**src/rtl/qtable_update_engine_if.sv**
```systemverilog
// Packet, table-read and status bundle for the EER-RL neighbour / known-CH table engine.
// The master drives packets and read indices; the slave (the engine) returns tables, counts and status.
interface qtable_update_engine_if #(
    parameter int WORD_WIDTH  = 16,
    parameter int NEIGH_DEPTH = 8,
    parameter int CH_DEPTH    = 4
);
    localparam int NIW = $clog2(NEIGH_DEPTH);
    localparam int NCW = $clog2(NEIGH_DEPTH + 1);
    localparam int CIW = $clog2(CH_DEPTH);
    localparam int CCW = $clog2(CH_DEPTH + 1);

    logic                  pkt_valid;
    logic                  pkt_ready;
    logic [WORD_WIDTH-1:0] fSourceID;
    logic [WORD_WIDTH-1:0] fSourceHops;
    logic [WORD_WIDTH-1:0] fClusterID;
    logic [WORD_WIDTH-1:0] fEnergyLeft;
    logic [WORD_WIDTH-1:0] fQValue;
    logic [WORD_WIDTH-1:0] fKnownCH;
    logic                  fCHValid;
    logic                  flush;
    logic [NIW-1:0]        rd_idx;
    logic [WORD_WIDTH-1:0] rd_id;
    logic [WORD_WIDTH-1:0] rd_hops;
    logic [WORD_WIDTH-1:0] rd_cid;
    logic [WORD_WIDTH-1:0] rd_energy;
    logic [WORD_WIDTH-1:0] rd_qvalue;
    logic [CIW-1:0]        ch_rd_idx;
    logic [WORD_WIDTH-1:0] ch_rd_id;
    logic [NCW-1:0]        neighborCount;
    logic [CCW-1:0]        knownCHCount;
    logic                  done;
    logic                  st_hit;
    logic                  st_added;
    logic                  st_dropped;
    logic                  st_evicted;
    logic                  st_ch_added;
    logic                  st_ch_dropped;

    modport master (
        output pkt_valid, fSourceID, fSourceHops, fClusterID, fEnergyLeft, fQValue,
               fKnownCH, fCHValid, flush, rd_idx, ch_rd_idx,
        input  pkt_ready, rd_id, rd_hops, rd_cid, rd_energy, rd_qvalue, ch_rd_id,
               neighborCount, knownCHCount, done, st_hit, st_added, st_dropped,
               st_evicted, st_ch_added, st_ch_dropped
    );

    modport slave (
        input  pkt_valid, fSourceID, fSourceHops, fClusterID, fEnergyLeft, fQValue,
               fKnownCH, fCHValid, flush, rd_idx, ch_rd_idx,
        output pkt_ready, rd_id, rd_hops, rd_cid, rd_energy, rd_qvalue, ch_rd_id,
               neighborCount, knownCHCount, done, st_hit, st_added, st_dropped,
               st_evicted, st_ch_added, st_ch_dropped
    );
endinterface

```
**src/rtl/qtable_update_engine.sv**
```systemverilog
// Neighbour / known-CH table engine: per packet, search-and-update the neighbour table, then merge the CH ID.
// Define QTU_EVICT_EN to replace the lowest-Q neighbour when the table is full instead of dropping.
//
// state       | meaning
// IDLE        | ready for a packet; flush clears both tables
// SEARCH      | scan neighbour entry i for the latched source ID
// WRITE       | update hit entry, append, or drop/evict on a full table
// CH_SEARCH   | scan known-CH entry j for the latched CH ID
// CH_ADD      | append CH ID or flag it dropped
// DONE        | one-cycle completion strobe
module qtable_update_engine #(
    parameter int WORD_WIDTH  = 16,
    parameter int NEIGH_DEPTH = 8,
    parameter int CH_DEPTH    = 4
) (
    input  logic                    clk,
    input  logic                    rst,
    qtable_update_engine_if.slave   bus
);
    localparam int NIW = $clog2(NEIGH_DEPTH);
    localparam int NCW = $clog2(NEIGH_DEPTH + 1);
    localparam int CIW = $clog2(CH_DEPTH);
    localparam int CCW = $clog2(CH_DEPTH + 1);

    typedef logic [WORD_WIDTH-1:0] word_t;
    typedef enum logic [2:0] {S_IDLE, S_SEARCH, S_WRITE, S_CH_SEARCH, S_CH_ADD, S_DONE} state_t;

    state_t         state_q, state_d;
    logic [NCW-1:0] i_q, count_q;
    logic [CCW-1:0] j_q, chcount_q;
    word_t          src_q, hops_q, cid_q, energy_q, qv_q, kch_q;
    logic           chv_q;
    logic           st_hit_q, st_added_q, st_dropped_q, st_evicted_q, st_ch_added_q, st_ch_dropped_q;

    word_t nb_id_q     [NEIGH_DEPTH];
    word_t nb_hops_q   [NEIGH_DEPTH];
    word_t nb_cid_q    [NEIGH_DEPTH];
    word_t nb_energy_q [NEIGH_DEPTH];
    word_t nb_q_q      [NEIGH_DEPTH];
    word_t ch_id_q     [CH_DEPTH];

`ifdef QTU_EVICT_EN
    logic [NIW-1:0] min_idx_q;
    word_t          min_q;
`endif

    logic [NIW-1:0] i_idx;
    logic [CIW-1:0] j_idx;
    logic           accept, nb_in_range, nb_match, ch_in_range, ch_match, nb_full, ch_full;

    assign i_idx       = i_q[NIW-1:0];
    assign j_idx       = j_q[CIW-1:0];
    assign accept      = (state_q == S_IDLE) && bus.pkt_valid && !bus.flush;
    // In WRITE, i still below count means SEARCH stopped on a hit.
    assign nb_in_range = (i_q < count_q);
    assign nb_match    = nb_in_range && (nb_id_q[i_idx] == src_q);
    assign ch_in_range = (j_q < chcount_q);
    assign ch_match    = ch_in_range && (ch_id_q[j_idx] == kch_q);
    assign nb_full     = (count_q == NCW'(NEIGH_DEPTH));
    assign ch_full     = (chcount_q == CCW'(CH_DEPTH));

    always_comb begin
        state_d = state_q;
        case (state_q)
            S_IDLE:      if (accept) state_d = S_SEARCH;
            S_SEARCH:    if (nb_match || !nb_in_range) state_d = S_WRITE;
            S_WRITE:     state_d = chv_q ? S_CH_SEARCH : S_DONE;
            S_CH_SEARCH: begin
                if (ch_match)         state_d = S_DONE;
                else if (!ch_in_range) state_d = S_CH_ADD;
            end
            S_CH_ADD:    state_d = S_DONE;
            S_DONE:      state_d = S_IDLE;
            default:     state_d = S_IDLE;
        endcase
    end

    always_ff @(posedge clk or posedge rst) begin
        if (rst) begin
            state_q <= S_IDLE;
            i_q <= '0; j_q <= '0; count_q <= '0; chcount_q <= '0;
            src_q <= '0; hops_q <= '0; cid_q <= '0; energy_q <= '0; qv_q <= '0; kch_q <= '0;
            chv_q <= 1'b0;
            st_hit_q <= 1'b0; st_added_q <= 1'b0; st_dropped_q <= 1'b0;
            st_evicted_q <= 1'b0; st_ch_added_q <= 1'b0; st_ch_dropped_q <= 1'b0;
`ifdef QTU_EVICT_EN
            min_idx_q <= '0; min_q <= '0;
`endif
        end else begin
            state_q <= state_d;
            case (state_q)
                S_IDLE: begin
                    if (bus.flush) begin
                        count_q   <= '0;
                        chcount_q <= '0;
                    end else if (bus.pkt_valid) begin
                        src_q <= bus.fSourceID;   hops_q <= bus.fSourceHops;
                        cid_q <= bus.fClusterID;  energy_q <= bus.fEnergyLeft;
                        qv_q  <= bus.fQValue;     kch_q <= bus.fKnownCH;
                        chv_q <= bus.fCHValid;
                        i_q <= '0; j_q <= '0;
                        st_hit_q <= 1'b0; st_added_q <= 1'b0; st_dropped_q <= 1'b0;
                        st_evicted_q <= 1'b0; st_ch_added_q <= 1'b0; st_ch_dropped_q <= 1'b0;
                    end
                end
                S_SEARCH: begin
                    if (nb_in_range && !nb_match) i_q <= i_q + NCW'(1);
`ifdef QTU_EVICT_EN
                    // Strict < keeps the lowest index on ties.
                    if (nb_in_range && (i_q == '0 || nb_q_q[i_idx] < min_q)) begin
                        min_idx_q <= i_idx;
                        min_q     <= nb_q_q[i_idx];
                    end
`endif
                end
                S_WRITE: begin
                    if (nb_in_range) begin
                        st_hit_q <= 1'b1;
                    end else if (!nb_full) begin
                        count_q    <= count_q + NCW'(1);
                        st_added_q <= 1'b1;
                    end else begin
`ifdef QTU_EVICT_EN
                        st_evicted_q <= 1'b1;
`else
                        st_dropped_q <= 1'b1;
`endif
                    end
                end
                S_CH_SEARCH: if (ch_in_range && !ch_match) j_q <= j_q + CCW'(1);
                S_CH_ADD: begin
                    if (!ch_full) begin
                        chcount_q     <= chcount_q + CCW'(1);
                        st_ch_added_q <= 1'b1;
                    end else begin
                        st_ch_dropped_q <= 1'b1;
                    end
                end
                default: ;
            endcase
        end
    end

    // Table storage is not reset; the counts decide what is visible.
    always_ff @(posedge clk) begin
        if (state_q == S_WRITE) begin
            if (nb_in_range) begin
                nb_hops_q[i_idx]   <= hops_q;
                nb_cid_q[i_idx]    <= cid_q;
                nb_energy_q[i_idx] <= energy_q;
                nb_q_q[i_idx]      <= qv_q;
            end else if (!nb_full) begin
                nb_id_q[count_q[NIW-1:0]]     <= src_q;
                nb_hops_q[count_q[NIW-1:0]]   <= hops_q;
                nb_cid_q[count_q[NIW-1:0]]    <= cid_q;
                nb_energy_q[count_q[NIW-1:0]] <= energy_q;
                nb_q_q[count_q[NIW-1:0]]      <= qv_q;
            end
`ifdef QTU_EVICT_EN
            else begin
                nb_id_q[min_idx_q]     <= src_q;
                nb_hops_q[min_idx_q]   <= hops_q;
                nb_cid_q[min_idx_q]    <= cid_q;
                nb_energy_q[min_idx_q] <= energy_q;
                nb_q_q[min_idx_q]      <= qv_q;
            end
`endif
        end
        if (state_q == S_CH_ADD && !ch_full) ch_id_q[chcount_q[CIW-1:0]] <= kch_q;
    end

    logic rd_vis, ch_vis;
    assign rd_vis = (NCW'(bus.rd_idx) < count_q);
    assign ch_vis = (CCW'(bus.ch_rd_idx) < chcount_q);

    assign bus.rd_id         = rd_vis ? nb_id_q[bus.rd_idx]     : '0;
    assign bus.rd_hops       = rd_vis ? nb_hops_q[bus.rd_idx]   : '0;
    assign bus.rd_cid        = rd_vis ? nb_cid_q[bus.rd_idx]    : '0;
    assign bus.rd_energy     = rd_vis ? nb_energy_q[bus.rd_idx] : '0;
    assign bus.rd_qvalue     = rd_vis ? nb_q_q[bus.rd_idx]      : '0;
    assign bus.ch_rd_id      = ch_vis ? ch_id_q[bus.ch_rd_idx]  : '0;
    assign bus.neighborCount = count_q;
    assign bus.knownCHCount  = chcount_q;
    assign bus.pkt_ready     = (state_q == S_IDLE) && !bus.flush;
    assign bus.done          = (state_q == S_DONE);
    assign bus.st_hit        = st_hit_q;
    assign bus.st_added      = st_added_q;
    assign bus.st_dropped    = st_dropped_q;
    assign bus.st_evicted    = st_evicted_q;
    assign bus.st_ch_added   = st_ch_added_q;
    assign bus.st_ch_dropped = st_ch_dropped_q;
endmodule

```
**src/flat_wrapper.sv**
```systemverilog
// flat-port wrapper written by rule: the top's interface ports become plain ports
module qtable_update_engine_flat 
#(
    parameter int WORD_WIDTH  = 16,
    parameter int NEIGH_DEPTH = 8,
    parameter int CH_DEPTH    = 4
)
  (clk, rst, bus_pkt_valid, bus_fSourceID, bus_fSourceHops, bus_fClusterID, bus_fEnergyLeft, bus_fQValue, bus_fKnownCH, bus_fCHValid, bus_flush, bus_rd_idx, bus_ch_rd_idx, bus_pkt_ready, bus_rd_id, bus_rd_hops, bus_rd_cid, bus_rd_energy, bus_rd_qvalue, bus_ch_rd_id, bus_neighborCount, bus_knownCHCount, bus_done, bus_st_hit, bus_st_added, bus_st_dropped, bus_st_evicted, bus_st_ch_added, bus_st_ch_dropped);
  qtable_update_engine_if #(.WORD_WIDTH(WORD_WIDTH), .NEIGH_DEPTH(NEIGH_DEPTH), .CH_DEPTH(CH_DEPTH)) bus_i ();
  input  logic clk;
  input  logic rst;
  input wire logic [$bits(bus_i.pkt_valid)-1:0] bus_pkt_valid;
  input wire logic [$bits(bus_i.fSourceID)-1:0] bus_fSourceID;
  input wire logic [$bits(bus_i.fSourceHops)-1:0] bus_fSourceHops;
  input wire logic [$bits(bus_i.fClusterID)-1:0] bus_fClusterID;
  input wire logic [$bits(bus_i.fEnergyLeft)-1:0] bus_fEnergyLeft;
  input wire logic [$bits(bus_i.fQValue)-1:0] bus_fQValue;
  input wire logic [$bits(bus_i.fKnownCH)-1:0] bus_fKnownCH;
  input wire logic [$bits(bus_i.fCHValid)-1:0] bus_fCHValid;
  input wire logic [$bits(bus_i.flush)-1:0] bus_flush;
  input wire logic [$bits(bus_i.rd_idx)-1:0] bus_rd_idx;
  input wire logic [$bits(bus_i.ch_rd_idx)-1:0] bus_ch_rd_idx;
  output wire logic [$bits(bus_i.pkt_ready)-1:0] bus_pkt_ready;
  output wire logic [$bits(bus_i.rd_id)-1:0] bus_rd_id;
  output wire logic [$bits(bus_i.rd_hops)-1:0] bus_rd_hops;
  output wire logic [$bits(bus_i.rd_cid)-1:0] bus_rd_cid;
  output wire logic [$bits(bus_i.rd_energy)-1:0] bus_rd_energy;
  output wire logic [$bits(bus_i.rd_qvalue)-1:0] bus_rd_qvalue;
  output wire logic [$bits(bus_i.ch_rd_id)-1:0] bus_ch_rd_id;
  output wire logic [$bits(bus_i.neighborCount)-1:0] bus_neighborCount;
  output wire logic [$bits(bus_i.knownCHCount)-1:0] bus_knownCHCount;
  output wire logic [$bits(bus_i.done)-1:0] bus_done;
  output wire logic [$bits(bus_i.st_hit)-1:0] bus_st_hit;
  output wire logic [$bits(bus_i.st_added)-1:0] bus_st_added;
  output wire logic [$bits(bus_i.st_dropped)-1:0] bus_st_dropped;
  output wire logic [$bits(bus_i.st_evicted)-1:0] bus_st_evicted;
  output wire logic [$bits(bus_i.st_ch_added)-1:0] bus_st_ch_added;
  output wire logic [$bits(bus_i.st_ch_dropped)-1:0] bus_st_ch_dropped;
  assign bus_i.pkt_valid = bus_pkt_valid;
  assign bus_i.fSourceID = bus_fSourceID;
  assign bus_i.fSourceHops = bus_fSourceHops;
  assign bus_i.fClusterID = bus_fClusterID;
  assign bus_i.fEnergyLeft = bus_fEnergyLeft;
  assign bus_i.fQValue = bus_fQValue;
  assign bus_i.fKnownCH = bus_fKnownCH;
  assign bus_i.fCHValid = bus_fCHValid;
  assign bus_i.flush = bus_flush;
  assign bus_i.rd_idx = bus_rd_idx;
  assign bus_i.ch_rd_idx = bus_ch_rd_idx;
  assign bus_pkt_ready = bus_i.pkt_ready;
  assign bus_rd_id = bus_i.rd_id;
  assign bus_rd_hops = bus_i.rd_hops;
  assign bus_rd_cid = bus_i.rd_cid;
  assign bus_rd_energy = bus_i.rd_energy;
  assign bus_rd_qvalue = bus_i.rd_qvalue;
  assign bus_ch_rd_id = bus_i.ch_rd_id;
  assign bus_neighborCount = bus_i.neighborCount;
  assign bus_knownCHCount = bus_i.knownCHCount;
  assign bus_done = bus_i.done;
  assign bus_st_hit = bus_i.st_hit;
  assign bus_st_added = bus_i.st_added;
  assign bus_st_dropped = bus_i.st_dropped;
  assign bus_st_evicted = bus_i.st_evicted;
  assign bus_st_ch_added = bus_i.st_ch_added;
  assign bus_st_ch_dropped = bus_i.st_ch_dropped;
  qtable_update_engine #(.WORD_WIDTH(WORD_WIDTH), .NEIGH_DEPTH(NEIGH_DEPTH), .CH_DEPTH(CH_DEPTH)) u_core (.clk(clk), .rst(rst), .bus(bus_i));
endmodule
```
**config.mk**
```make
export PLATFORM = asap7
export DESIGN_NAME = qtable_update_engine_flat
export DESIGN_NICKNAME = d
export VERILOG_FILES = /design/src/rtl/qtable_update_engine_if.sv /design/src/rtl/qtable_update_engine.sv /design/src/flat_wrapper.sv
export SDC_FILE = /design/constraint.sdc
export NUM_CORES = 1
export LEC_CHECK = 0
export CORE_MARGIN = 1.2
export CORE_UTILIZATION = 55
export CORNER = BC
export DETAILED_ROUTE_END_ITERATION = 8
export DONT_BUFFER_PORTS = 1
export PLACE_DENSITY_LB_ADDON = 0.05
export SLEW_MARGIN = 20
export SYNTH_ARGS = -nofsm -noshare
export SYNTH_HDL_FRONTEND = slang
export SYNTH_SLANG_ARGS = --single-unit
```
**constraint.sdc**
```tcl
# times in ps, capacitances in fF
create_clock -name clk -period 830 [get_ports clk]
set_clock_uncertainty 5 [all_clocks]
set_input_delay 83 -clock clk [delete_from_list [all_inputs] [get_ports clk]]
set_output_delay 83 -clock clk [all_outputs]
set_load 1 [all_outputs]
```
## Word-level counts from Yosys, hierarchy flattened

Memories as Yosys holds them, arrays and structs flattened.
Index checks and enable logic that the tools add are counted.

| word-level totals | value |
|---|---|
| output and inout port bits | 111 |
| bits in registers | 119 |
| RAM bits | 704 |
| memories | 6 |

Memory list:

| memory | depth | bits a word | read ports | clocked after Yosys merged registers in | wr ports | line | RTL |
|---|---|---|---|---|---|---|---|
| u_core.nb_cid_q | 8 | 16 | 1 | 0 | 1 | qtable_update_engine.sv:37 | `word_t nb_cid_q [NEIGH_DEPTH];` |
| u_core.nb_energy_q | 8 | 16 | 1 | 0 | 1 | qtable_update_engine.sv:38 | `word_t nb_energy_q [NEIGH_DEPTH];` |
| u_core.nb_hops_q | 8 | 16 | 1 | 0 | 1 | qtable_update_engine.sv:36 | `word_t nb_hops_q [NEIGH_DEPTH];` |
| u_core.nb_id_q | 8 | 16 | 2 | 0 | 1 | qtable_update_engine.sv:35 | `word_t nb_id_q [NEIGH_DEPTH];` |
| u_core.nb_q_q | 8 | 16 | 1 | 0 | 1 | qtable_update_engine.sv:39 | `word_t nb_q_q [NEIGH_DEPTH];` |
| u_core.ch_id_q | 4 | 16 | 2 | 0 | 1 | qtable_update_engine.sv:40 | `word_t ch_id_q [CH_DEPTH];` |

| operators by class | value |
|---|---|
| muxes and demuxes | 62 |
| reductions and logical operators | 34 |
| eq/ne operators | 23 |
| bitwise gates (word level) | 1 |
| add/subtract/negate cells | 4 |
| magnitude comparators | 4 |

Operators with widths:

| kind | count |
|---|---|
| $mux 16 | 10 |
| $reduce_or 16->1 | 4 |
| $mux 3 | 14 |
| $eq 16x16->1 | 2 |
| $mux 4 | 6 |
| $reduce_and 4->1 | 6 |
| $mux 1 | 22 |
| $pmux 4 s2 | 2 |
| $pmux 3 s5 | 1 |
| $ne 2x1->1 const B | 7 |
| $ne 2x2->1 const B | 6 |
| $pmux 3 s2 | 2 |
| $pmux 1 s2 | 5 |
| $reduce_and 5->1 | 2 |
| $eq 3x3->1 const B | 3 |
| $reduce_and 3->1 | 3 |
| $add 4x1->4 const B | 2 |
| $logic_and 1x1->1 | 8 |
| $reduce_bool 2->1 | 4 |
| $add 3x1->3 const B | 2 |
| $eq 3x2->1 const B | 2 |
| $logic_not 1->1 | 5 |
| $eq 4x4->1 const B | 1 |
| $lt 3x4->1 | 1 |
| 8 further kinds | 8 |

## Longest topological paths before layout

Gate-level depths: netlist of run 1.

| logic depth | value |
|---|---|
| word-level depth | 7 |
| mapped depth | 13 |

## Least setup slack after synthesis of run 1

No wires, ideal clock.

| timing | value |
|---|---|
| kind | input to output |
| start point | input port bus_rd_idx[0] |
| end point | output port bus_rd_id[10] |
| data arrival time | 239.5 ps |
| stages on the path | 7 |
| path slack | 502.5 ps |
| cells stage by stage | BUFx2 -> BUFx2 -> INVx1 -> BUFx2 -> OA211x2 -> OR3x1 -> OA211x2 |

| on the way | value |
|---|---|
| word-level cells in the longest chain between the ends | 2 |
| elaborated cells on any way between the ends | 3 |
| those cells by class | order compare: 1; mux: 1; memory: 1 |

RTL lines:

| item | line | RTL |
|---|---|---|
| start: declaration | flat_wrapper.sv:21 | `input wire logic [$bits(bus_i.rd_idx)-1:0] bus_rd_idx;` |
| $mem_v2 8x16 / $lt 3x4->1 (equally long branches) | - |  |
| $mux 16 * | qtable_update_engine.sv:176 | `assign bus.rd_id = rd_vis ? nb_id_q[bus.rd_idx] : '0;` |
| end: declaration | flat_wrapper.sv:24 | `output wire logic [$bits(bus_i.rd_id)-1:0] bus_rd_id;` |

Every way passes the cells marked *; elsewhere a longest branch is shown, timed or not.

## Final worst setup path of run 1

| timing | value |
|---|---|
| start point | register u_core.i_q[1] |
| end point | memory u_core.nb_q_q[0][6] in the netlist's numbering |

| on the way | value |
|---|---|
| word-level cells in the longest chain between the ends | 6 |
| elaborated cells on any way between the ends | 10 |
| those cells by class | order compare: 1; mux: 8; reduce/logical: 1 |

RTL lines:

| item | line | RTL |
|---|---|---|
| start: declaration | qtable_update_engine.sv:29 | `logic [NCW-1:0] i_q, count_q;` |
| start signal: assignment | qtable_update_engine.sv:107 | `if (nb_in_range && !nb_match) i_q <= i_q + NCW'(1);` |
| $lt 4x4->1 | qtable_update_engine.sv:55 | `assign nb_in_range = (i_q < count_q);` |
| $mux 1 | qtable_update_engine.sv:147 | `if (nb_in_range) begin` |
| $mux 1 | qtable_update_engine.sv:146 | `if (state_q == S_WRITE) begin` |
| $mux 1 (not written as such) | qtable_update_engine.sv:157 | `nb_q_q[count_q[NIW-1:0]] <= qv_q;` |
| $reduce_or 16->1 (no line) | - |  |
| $mux 3 (no line) / $mux 1 (equally long branches) | - |  |
| end: declaration | qtable_update_engine.sv:39 |  |

Several ways; a longest one is shown, not always the timed one.

==> results.json, run 1 <==
{
  "antenna_left": 0,
  "required_ps": 893,
  "drive_above_1_share_pct": 32.7,
  "min_period_ps": 582,
  "finalHoldViolCount": 0,
  "hold_class": "input port to flop",
  "critPathLaunch": "u_core.i_q[1]$_DFFE_PP0P_",
  "cts_root_buf": "BUFx8",
  "endpoint_kind": "flop",
  "synth_cell_type_count": 40,
  "setup_viol": 0,
  "firstDrtPassIters": 5,
  "r2r-end": "u_core.nb_q_q[0][6]$_DFFE_PP_",
  "dieArea_um2": 1270,
  "cts_sinks": 823,
  "power_mw": 6.34,
  "start_util_pct": 55.6,
  "drv_cap": 0,
  "io_pins": 217,
  "crit_type": "flop to flop",
  "synthArstFlopShare_pct": 14.5,
  "tns_ps": 0,
  "die_h_um": 35.7,
  "ys_seq_area_share_pct": 41.2,
  "diodes": 0,
  "wl_m4_um": 1150,
  "worstSetupStartpointType": "flop",
  "power_density_nw_per_um2": 10300,
  "rsz0062_at_grt": "no",
  "p_leak_nw": 403,
  "wl_per_cell_um": 2.69,
  "insertion_delay_ps": 81,
  "max_slew.worst_pin.slew_ps": 272,
  "dp_hpwl_um": 7690,
  "rows": 122,
  "area_delta_synth_final_pct": 0.846,
  "drtIter0Drc": 866,
  "status": "completed",
  "worst-path-max-fanout": 81,
  "slew_viol_final": 0,
  "reg2reg_from": "u_core.i_q[1]$_DFFE_PP0P_",
  "gp_congestion": 0.559,
  "drcViolationCount": 0,
  "synth_top_area_share_pct": 33.7,
  "h-tree-depth": 2,
  "wirelength_um": 13100,
  "vdd_drop_max_mv": 3.48,
  "die_w_um": 35.7,
  "grt_first_pass_wirelength_um": 19500,
  "grt_overflow_total": 0,
  "synth_seq_cells": 823,
  "cts.path.max_buffers": 3,
  "vias_per_cell": 7.98,
  "grt_util_all_layers_pct": 12.0,
  "fmax_mhz": 1720,
  "yosys_most_used_dff": "DFFHQNx1",
  "avgSynthCellArea_um2": 0.130,
  "cts_repair_resize_count": 0,
  "synth_top_cell_by_area": "DFFHQNx1",
  "yosys_warnings": 1,
  "route.m3.wl_um": 6200,
  "wirelength_m2_um": 5460,
  "numCtsBuffers": 45,
  "reg2regPathDepth": 10,
  "core_area_um2": 1090,
  "final_cells": 4868,
  "grt_pass1_vias": 33800,
  "cp-endpoint": "u_core.nb_q_q[0][6]$_DFFE_PP_",
  "slew_headroom_pct": 14.9,
  "fin_crit_sh_pct": 70.1,
  "synth_area_leaders": "DFFHQNx1, NAND2x1, OA21x2",
  "portBuffers": 0,
  "reg2reg_slack_ps": 248,
  "clkTransAtPathRegs_ps": 18,
  "nNetsFinal": 4631,
  "dp_cells": 4685,
  "grt_max_degree": 214,
  "synthCells": 4678,
  "syn_area_um2": 608,
  "num_vias": 38900,
  "cts_tree": "done",
  "crit_arrival_ps": 645
}
[repair_timing]
action,4_1_cts,5_1_grt
setup buffers,0,0
setup endpoints to repair,0,0
endpoints found under the hold margin,107,0
hold buffers,98,0
[power by group]
| group | leakage, nW | switching (mW) | internal (mW) | total, mW |
|---|---|---|---|---|
| clock | 19.1 | 0.552 | 0.636 | 1.19 |
| sequential | 114 | 0.599 | 2.51 | 3.10 |
| combinational | 270 | 0.903 | 1.14 | 2.04 |
[logic make-up after synthesis]
kind of cell    share of synthesized area (%)
compound gates                           25.0
xor+xnor                                0.580
fa+ha+maj                               0.108
buf+inv                                  9.47
flops                                    41.2
other cells                            0.0144
simple gates                             23.7
[sequential cells by signal, indices dropped and copies added, names as in the netlist, 4 cells and up]
signal / count
u_core.qv_q: 16
u_core.nb_cid_q: 128
u_core.kch_q: 16
u_core.nb_q_q: 128
u_core.bus.neighborCount: 4
u_core.nb_id_q: 128
u_core.cid_q: 16
u_core.i_q: 4
u_core.energy_q: 16
u_core.nb_energy_q: 128
u_core.nb_hops_q: 128
u_core.src_q: 16
u_core.ch_id_q: 64
u_core.hops_q: 16
[placed cells by master (no fill, tap or decap), types with 6 or more instances in the layout]
cell type	n
BUFx16f	43
BUFx3	15
OAI21x1	14
NAND2x1	881
OR3x1	170
BUFx4f	9
OA21x2	491
INVx1	394
AND4x1	15
AO21x1	92
AND2x2	287
BUFx2	103
AOI21x1	357
XNOR2x2	9
NOR2x1	44
BUFx6f	9
OA211x2	390
AND3x1	122
AO32x1	20
BUFx8	8
DFFASRHQNx1	119
XOR2x2	13
AND2x4	60
INVx2	7
AO221x1	6
DFFHQNx1	704
INVx3	7
TIEHIx1	119
[worst max-delay path: stages, from the launching register on]
cell         delay, ps
DFFASRHQNx1         84
INVx1               31
NAND2x1              8
OA211x2             29
OAI22x1             24
AND3x1             111
AOI21x1             43
AND3x4              56
BUFx3               60
NAND2x1             24
OA21x2              19
[area by class of cell]
| type | instances | area [µm²] |
|---|---|---|
| tap | 306 | 8.92 |
| clock inverter | 11 | 1.14 |
| sequential | 823 | 250 |
| clock buffer | 73 | 18.7 |
| inverter | 400 | 17.6 |
| tie | 120 | 5.25 |
| timing repair buffer | 124 | 10.5 |
| fill | 5907 | 480 |
| multi-input combinational | 3011 | 301 |
[worst min-delay path by stage]
stage / cells past startpoint / from / end / slack [ps]
final: 2 / bus_pkt_valid / u_core.chv_q$_DFFE_PP0P_ / 7
after global routing: 2 / bus_pkt_valid / u_core.chv_q$_DFFE_PP0P_ / 0.8
after CTS: 2 / bus_pkt_valid / u_core.chv_q$_DFFE_PP0P_ / 0.3
after detailed placement: 1 / u_core.nb_id_q[7][14]$_DFFE_PP_ / u_core.nb_id_q[7][14]$_DFFE_PP_ / 31
after global placement: 1 / u_core.nb_id_q[7][14]$_DFFE_PP_ / u_core.nb_id_q[7][14]$_DFFE_PP_ / 31
after floorplan: 1 / u_core.nb_id_q[7][0]$_DFFE_PP_ / u_core.nb_id_q[7][0]$_DFFE_PP_ / 30
[per-layer routing]
layer | global-route usage [%] | vias to the layer above | part of all wire (%)
M6 | 0 | 2 | 0
M4 | 3.26 | 195 | 8.8
M5 | 1.72 | 4 | 2.1
M7 | 0 | - | 0
M3 | 24.0 | 1756 | 47
M2 | 29.6 | 21900 | 42
M1 | - | 15000 | -
[cell usage after synthesis, types with 60 or more instances]
cell,count
OR3x1,174
DFFHQNx1,704
OA211x2,390
AO21x1,92
AND3x1,128
INVx1,397
NAND2x1,883
AOI21x1,357
AND2x2,287
AND2x4,60
DFFASRHQNx1,119
BUFx2,334
OA21x2,491
[stage by stage]
stage / utilization, % / setup slack (ps) / area (µm²) / hold WS (ps)
floorplan: - / 502 / 613 / 30.2
CTS: 56.0 / 279 / 613 / 0.310
detailed placement: 53.6 / 283 / 586 / 31.3
global route: 56.1 / 250 / 613 / 0.807
finish: 56.1 / 248 / 613 / 7.00
global placement: 53.6 / 288 / 586 / 31.0
Note: power is estimated with default switching activity, not from simulation.
==> run 2: changes to the inputs <==
ABC_AREA = 1   (was unset)
clock period = 510 ps   (was 830 ps; I/O delays follow)
==> run 2 against run 1 <==
  * Largest cell class unchanged
  * First-iteration DRC count shrank 13%
  * Combinational power grew to 3.3 times the previous value
  * Worst hold slack gained 1.4 ps
  * Register-to-register slack lost 190 ps
  * Setup slack lost 190 ps
  * Die area grew 19%
  * Critical endpoint is now bus_rd_cid[10]
  * Wire length grew 31%
  * Via count grew 30%
  * Largest power group is now combinational logic
==> results.json, run 2 <==
{
  "num_vias": 50400,
  "drcViolationCount": 0,
  "synthCells": 5877,
  "slew_viol_final": 0,
  "hold_class": "input port to flop",
  "post-synth-top-count-cell": "AO21x1",
  "vias_per_cell": 7.80,
  "path_cells": "INVx3 -> AOI22x1 -> AO221x1 -> OA211x2 -> BUFx3 -> AOI21x1",
  "p_leak_nw": 447,
  "wl_m4_um": 1440,
  "drv_cap": 0,
  "hold_path_startpoint": "bus_flush",
  "nNetsFinal": 6191,
  "yosys_warnings": 1,
  "power_density_nw_per_um2": 17700,
  "dp_hpwl_um": 10000,
  "critPathLaunch": "bus_rd_idx[1]",
  "p_comb_share_pct": 50.2,
  "rsz0062_at_grt": "no",
  "finalHoldViolCount": 0,
  "cts_tree": "done",
  "ys_seq_area_share_pct": 34.2,
  "yosys_most_used_dff": "DFFHQNx1",
  "layout_commonest_cell": "AO21x1",
  "firstDrtPassIters": 6,
  "dp_slack_ps": 86.1,
  "hold_slack_ps": 8.42,
  "synthSimpleGateAreaFrac_pct": 26.8,
  "grt_max_degree": 163,
  "synth_area_leaders": "DFFHQNx1, AO21x1, NAND3x1",
  "vdd_drop_max_mv": 7.91,
  "numCtsBuffers": 46,
  "fillers": 7138,
  "timing.final.ws_setup_ps": 54.8,
  "clock_power_share_pct": 14.5,
  "die_w_um": 38.9,
  "synth_top_cell_by_area": "DFFHQNx1",
  "clkTransAtPathRegs_ps": 14,
  "core_area_um2": 1320,
  "synth_seq_cells": 823,
  "avgSynthCellArea_um2": 0.125,
  "fin_crit_sh_pct": 89.3,
  "ys_top_cells_by_count": "AO21x1, NAND2x1, INVx1",
  "synthArstFlopShare_pct": 14.5,
  "route.m3.wl_um": 8480,
  "status": "completed",
  "grt_util_all_layers_pct": 13.3,
  "h-tree-depth": 2,
  "portBuffers": 0,
  "io_pins": 217,
  "synth_compound_gate_area_share_pct": 27.4,
  "cts_root_buf": "BUFx8",
  "worstSetupStartpointType": "input port",
  "drive_above_1_share_pct": 12.5,
  "final_cell_mix": "AO21x1, NAND2x1, INVx1, DFFHQNx1, OAI21x1",
  "synth_cell_type_count": 39,
  "insertion_delay_ps": 83,
  "cts_sinks": 823,
  "synth_comb_area_leader": "compound AO/OA/AOI/OAI gates",
  "grt_pass1_vias": 46000,
  "die_h_um": 38.9,
  "worst_path_max_delay_cell": "INVx3",
  "critPathMaxStageDelay_ps": 63,
  "crit_arrival_ps": 399,
  "worst-path-max-fanout": 162,
  "setup_viol": 0,
  "min_period_ps": 455,
  "syn_area_um2": 732,
  "diodes": 0,
  "internal_power_mw": 7.49,
  "rows": 134,
  "wl_per_cell_um": 2.66,
  "antenna_left": 0,
  "grt_overflow_total": 0,
  "area_delta_synth_final_pct": 4.71,
  "p_seq_share_pct": 35.3,
  "reg2reg_from": "u_core.bus.neighborCount[2]$_DFFE_PP0P_",
  "required_ps": 454,
  "dieArea_um2": 1510,
  "max_slew.worst_pin.slew_ps": 264,
  "slew_headroom_pct": 17.4,
  "synth_top_area_share_pct": 28.1,
  "synthAdderAreaFrac_pct": 0.0359,
  "drtIter0Drc": 752,
  "grt_first_pass_wirelength_um": 26000,
  "cts.path.max_buffers": 3,
  "fmax_mhz": 2200,
  "wirelength_m2_um": 6870,
  "gp_congestion": 0.557,
  "synth_xor_area_share_pct": 0.438,
  "switching_power_mw": 6.08,
  "cts_repair_resize_count": 0,
  "start_util_pct": 55.6,
  "endpoint_kind": "output pin",
  "wirelength_um": 17200,
  "sw_frac_of_total_pct": 44.8,
  "tns_ps": 0,
  "crit_type": "input port to output pin",
  "power_mw": 13.6
}
[run 2: changes by cell type after synthesis, sizes merged, moves of 56 or more]
| cell | change |
|---|---|
| OA21 | -419 |
| AND3 | -116 |
| AO21 | +1005 |
| NOR2 | +368 |
| OA211 | -388 |
| BUF | +56 |
| OR3 | -174 |
| NAND2 | -123 |
| AOI21 | -163 |
| NAND3 | +557 |
| INV | +363 |
| AND2 | -332 |
| OAI21 | +607 |
[run 2: final cells by class]
cell class / count / area (µm²) / share of cell area [%]
multi-input combinational: 3791 / 401 / 52.3
inverter: 763 / 34.0 / 4.43
timing repair buffer: 540 / 46.0 / 6.01
clock inverter: 11 / 0.860 / 0.112
tie: 120 / 5.25 / 0.685
clock buffer: 75 / 19.1 / 2.49
sequential: 823 / 250 / 32.7
tap: 336 / 9.80 / 1.28
[run 2: path summary, 6_finish.rpt]
path | endpoint | slack [ps] | cells past startpoint
max | bus_rd_cid[10] | 55 | 6
min | u_core.bus.knownCHCount[2]$_DFFE_PP0P_ | 8 | 4
max reg2reg | u_core.nb_q_q[1][6]$_DFFE_PP_ | 56 | 15
min reg2reg | u_core.bus.st_ch_added$_DFFE_PP0P_ | 34 | 1
max in group asynchronous | u_core.i_q[3]$_DFFE_PP0P_ | 393 | 5
min in group asynchronous | u_core.qv_q[0]$_DFFE_PP0P_ | 22 | 5
[run 2: per-layer routing]
layer  part of all wire [%]  global-route usage (%)
M7                        0                       0
M6                        0                       0
M5                      2.1                    1.94
M4                      8.4                    2.31
M3                       49                    27.7
M2                       40                    32.5
[run 2: worst max-delay path: cells and delay by family]
kind / cells / cell delay, ps
AO/OA/AOI/OAI: 4 / 133
buffers and inverters: 2 / 114
[run 2: timing repair]
action | 4_1_cts | 5_1_grt
endpoints found under the hold margin | 152 | 0
hold buffers | 398 | 0
setup buffers | 0 | 0
[run 2: per-stage QoR]
step	util, %	area (µm²)	cells
final	58.2	766	6459
after global routing	58.2	766	6459
after CTS	58.2	766	6458
after detailed placement	54.4	717	5974
after global placement	54.4	717	5973
after floorplan	-	737	5995
[run 2: cells by family (layout without fill, tap and decap cells)]
logic type | count (synthesis) | after routing
simple gates | 1768 | 1768
fa+ha+maj | 2 | 2
xor+xnor | 20 | 20
other cells | 2 | 120
compound gates | 2001 | 2001
flops | 823 | 823
buf+inv | 1261 | 1389
[run 2: power groups by stage]
stage / sequential, mW / clock [mW] / combinational (mW)
finish: 4.79 / 1.97 / 6.81
global route: 4.84 / 2.05 / 7.12
detailed placement: 4.87 / 0 / 6.55
global placement: 4.87 / 0 / 6.52
CTS: 4.79 / 1.98 / 6.79
floorplan: 4.69 / 0 / 6.28
==> run 3: changes to the inputs <==
CORE_UTILIZATION = 56   (was 55)
==> run 3 against run 2 <==
  * Sequential power about the same
  * Maximum frequency increased by 5.3%
  * First-iteration DRC count rose by 14%
  * Setup slack gained 23 ps
  * Sequential cell count stayed put
  * Non-clock buffer count grew 23
  * Clock power about the same
  * Largest cell class unchanged
  * Largest power group unchanged
==> results.json, run 3 (synthesis results as in run 2) <==
{
  "status": "completed",
  "power_density_nw_per_um2": 17800,
  "wl_per_cell_um": 2.63,
  "dp_cells": 5972,
  "final_cells": 6478,
  "die_w_um": 38.5,
  "cts_tree": "done",
  "vias_per_cell": 7.87,
  "grt_overflow_total": 0,
  "critPathMaxStageDelay_ps": 67,
  "grt_max_degree": 172,
  "antenna_left": 0,
  "numCtsBuffers": 46,
  "worstSetupStartpointType": "flop",
  "drive_above_1_share_pct": 12.8,
  "h-tree-depth": 2,
  "io_pins": 217,
  "start_util_pct": 56.5,
  "min_period_ps": 432,
  "nNetsFinal": 6214,
  "worst_path_max_delay_cell": "DFFASRHQNx1",
  "dp_hpwl_um": 9870,
  "cts_repair_resize_count": 0,
  "fin_crit_sh_pct": 84.8,
  "hold_class": "input port to flop",
  "drv_cap": 0,
  "setup_viol": 0,
  "drtIter0Drc": 855,
  "gp_congestion": 0.562,
  "vdd_drop_max_mv": 6.22,
  "required_ps": 580,
  "grt_first_pass_wirelength_um": 25900,
  "core_area_um2": 1300,
  "cts_root_buf": "BUFx8",
  "slew_headroom_pct": 6.71,
  "finalHoldViolCount": 0,
  "grt_util_all_layers_pct": 13.5,
  "worst-path-max-fanout": 54,
  "grt_pass1_vias": 46300,
  "area_delta_synth_final_pct": 4.94,
  "firstDrtPassIters": 6,
  "slew_viol_final": 0,
  "rsz0062_at_grt": "no",
  "crit_arrival_ps": 502,
  "endpoint_kind": "flop",
  "diodes": 0,
  "cts_sinks": 823,
  "crit_type": "flop to flop",
  "hold_slack_ps": 8.62,
  "layout_commonest_cell": "AO21x1",
  "cts_setup_buffers": 0,
  "wirelength_um": 17100,
  "hold_buffers": 418,
  "max_slew.worst_pin.slew_ps": 299,
  "rows": 133,
  "dieArea_um2": 1490,
  "num_vias": 51000,
  "crit_top_cell": "NOR2x2",
  "drcViolationCount": 0,
  "final_cell_mix": "AO21x1, NAND2x1, INVx1, DFFHQNx1, OAI21x1",
  "path_cells": "INVx5 -> NOR2x2 -> INVx2 -> MAJx2 -> INVx2 -> NOR2x2 -> NOR2x2 -> NAND2x2 -> INVx3 -> NAND2x1 -> AOI21x1 -> BUFx6f -> BUFx6f -> NAND3x1 -> NAND2x1",
  "insertion_delay_ps": 85,
  "fmax_mhz": 2310,
  "p_leak_nw": 448,
  "cts.path.max_buffers": 3,
  "portBuffers": 0,
  "clkTransAtPathRegs_ps": 17,
  "tns_ps": 0,
  "die_h_um": 38.5
}
[run 3: final cells by class]
type / instances / area (µm²)
Clock buffer: 71 / 18.5
Clock inverter: 14 / 1.76
Inverter: 763 / 34.0
Sequential cell: 823 / 250
Multi-Input combinational cell: 3791 / 401
Tie cell: 120 / 5.25
Timing Repair Buffer: 563 / 47.6
Tap cell: 333 / 9.71
Fill cell: 7042 / 527
[run 3: final timing paths]
kind / from / to / slack (ps) / cells after the start
setup / recovery: u_core.bus.neighborCount[2]$_DFFE_PP0P_ / u_core.nb_cid_q[0][4]$_DFFE_PP_ / 78 / 15
hold / removal: bus_flush / u_core.bus.knownCHCount[2]$_DFFE_PP0P_ / 9 / 4
max in group asynchronous: rst / u_core.src_q[9]$_DFFE_PP0P_ / 408 / 6
hold reg to reg: u_core.bus.st_ch_added$_DFFE_PP0P_ / u_core.bus.st_ch_added$_DFFE_PP0P_ / 34 / 1
setup reg to reg: u_core.bus.neighborCount[2]$_DFFE_PP0P_ / u_core.nb_cid_q[0][4]$_DFFE_PP_ / 78 / 15
min in group asynchronous: rst / u_core.cid_q[6]$_DFFE_PP0P_ / 25 / 5
[run 3: worst max-delay path: cells and delay by family, from the launching register on]
family | cells | cell delay [ps]
AO/OA/AOI/OAI | 1 | 27
AND/OR/NAND/NOR | 7 | 131
buffers and inverters | 6 | 113
adder cells (fa/ha/maj) | 1 | 18
flip-flops | 1 | 67
[run 3: power breakdown]
| group | leakage, nW | internal (mW) | switching (mW) | total (mW) |
|---|---|---|---|---|
| clock | 19.3 | 1.04 | 0.929 | 1.97 |
| combinational | 305 | 2.46 | 4.45 | 6.91 |
| sequential | 124 | 4.04 | 0.739 | 4.78 |
| total | 448 | 7.53 | 6.12 | 13.7 |
[run 3: metal layers]
layer / up-vias / wire length, µm / GRT usage, %
M6: 0 / 0 / 0
M7: - / 0 / 0
M2: 28800 / 6770 / 33.1
M3: 2515 / 8500 / 28.4
M1: 19400 / - / -
M4: 265 / 1460 / 2.18
M5: 2 / 324 / 1.73
[run 3: metrics by stage]
stage          total power, mW  cell area, µm²  utilization, %  setup slack, ps
4_1_cts                   13.6             767            59.2             72.4
3_3_place_gp              11.4             716            55.3              108
3_5_place_dp              11.5             716            55.3              106
6_report                  13.7             768            59.3             77.7
5_1_grt                   14.1             768            59.3             65.2
2_1_floorplan             11.0             737               -              219
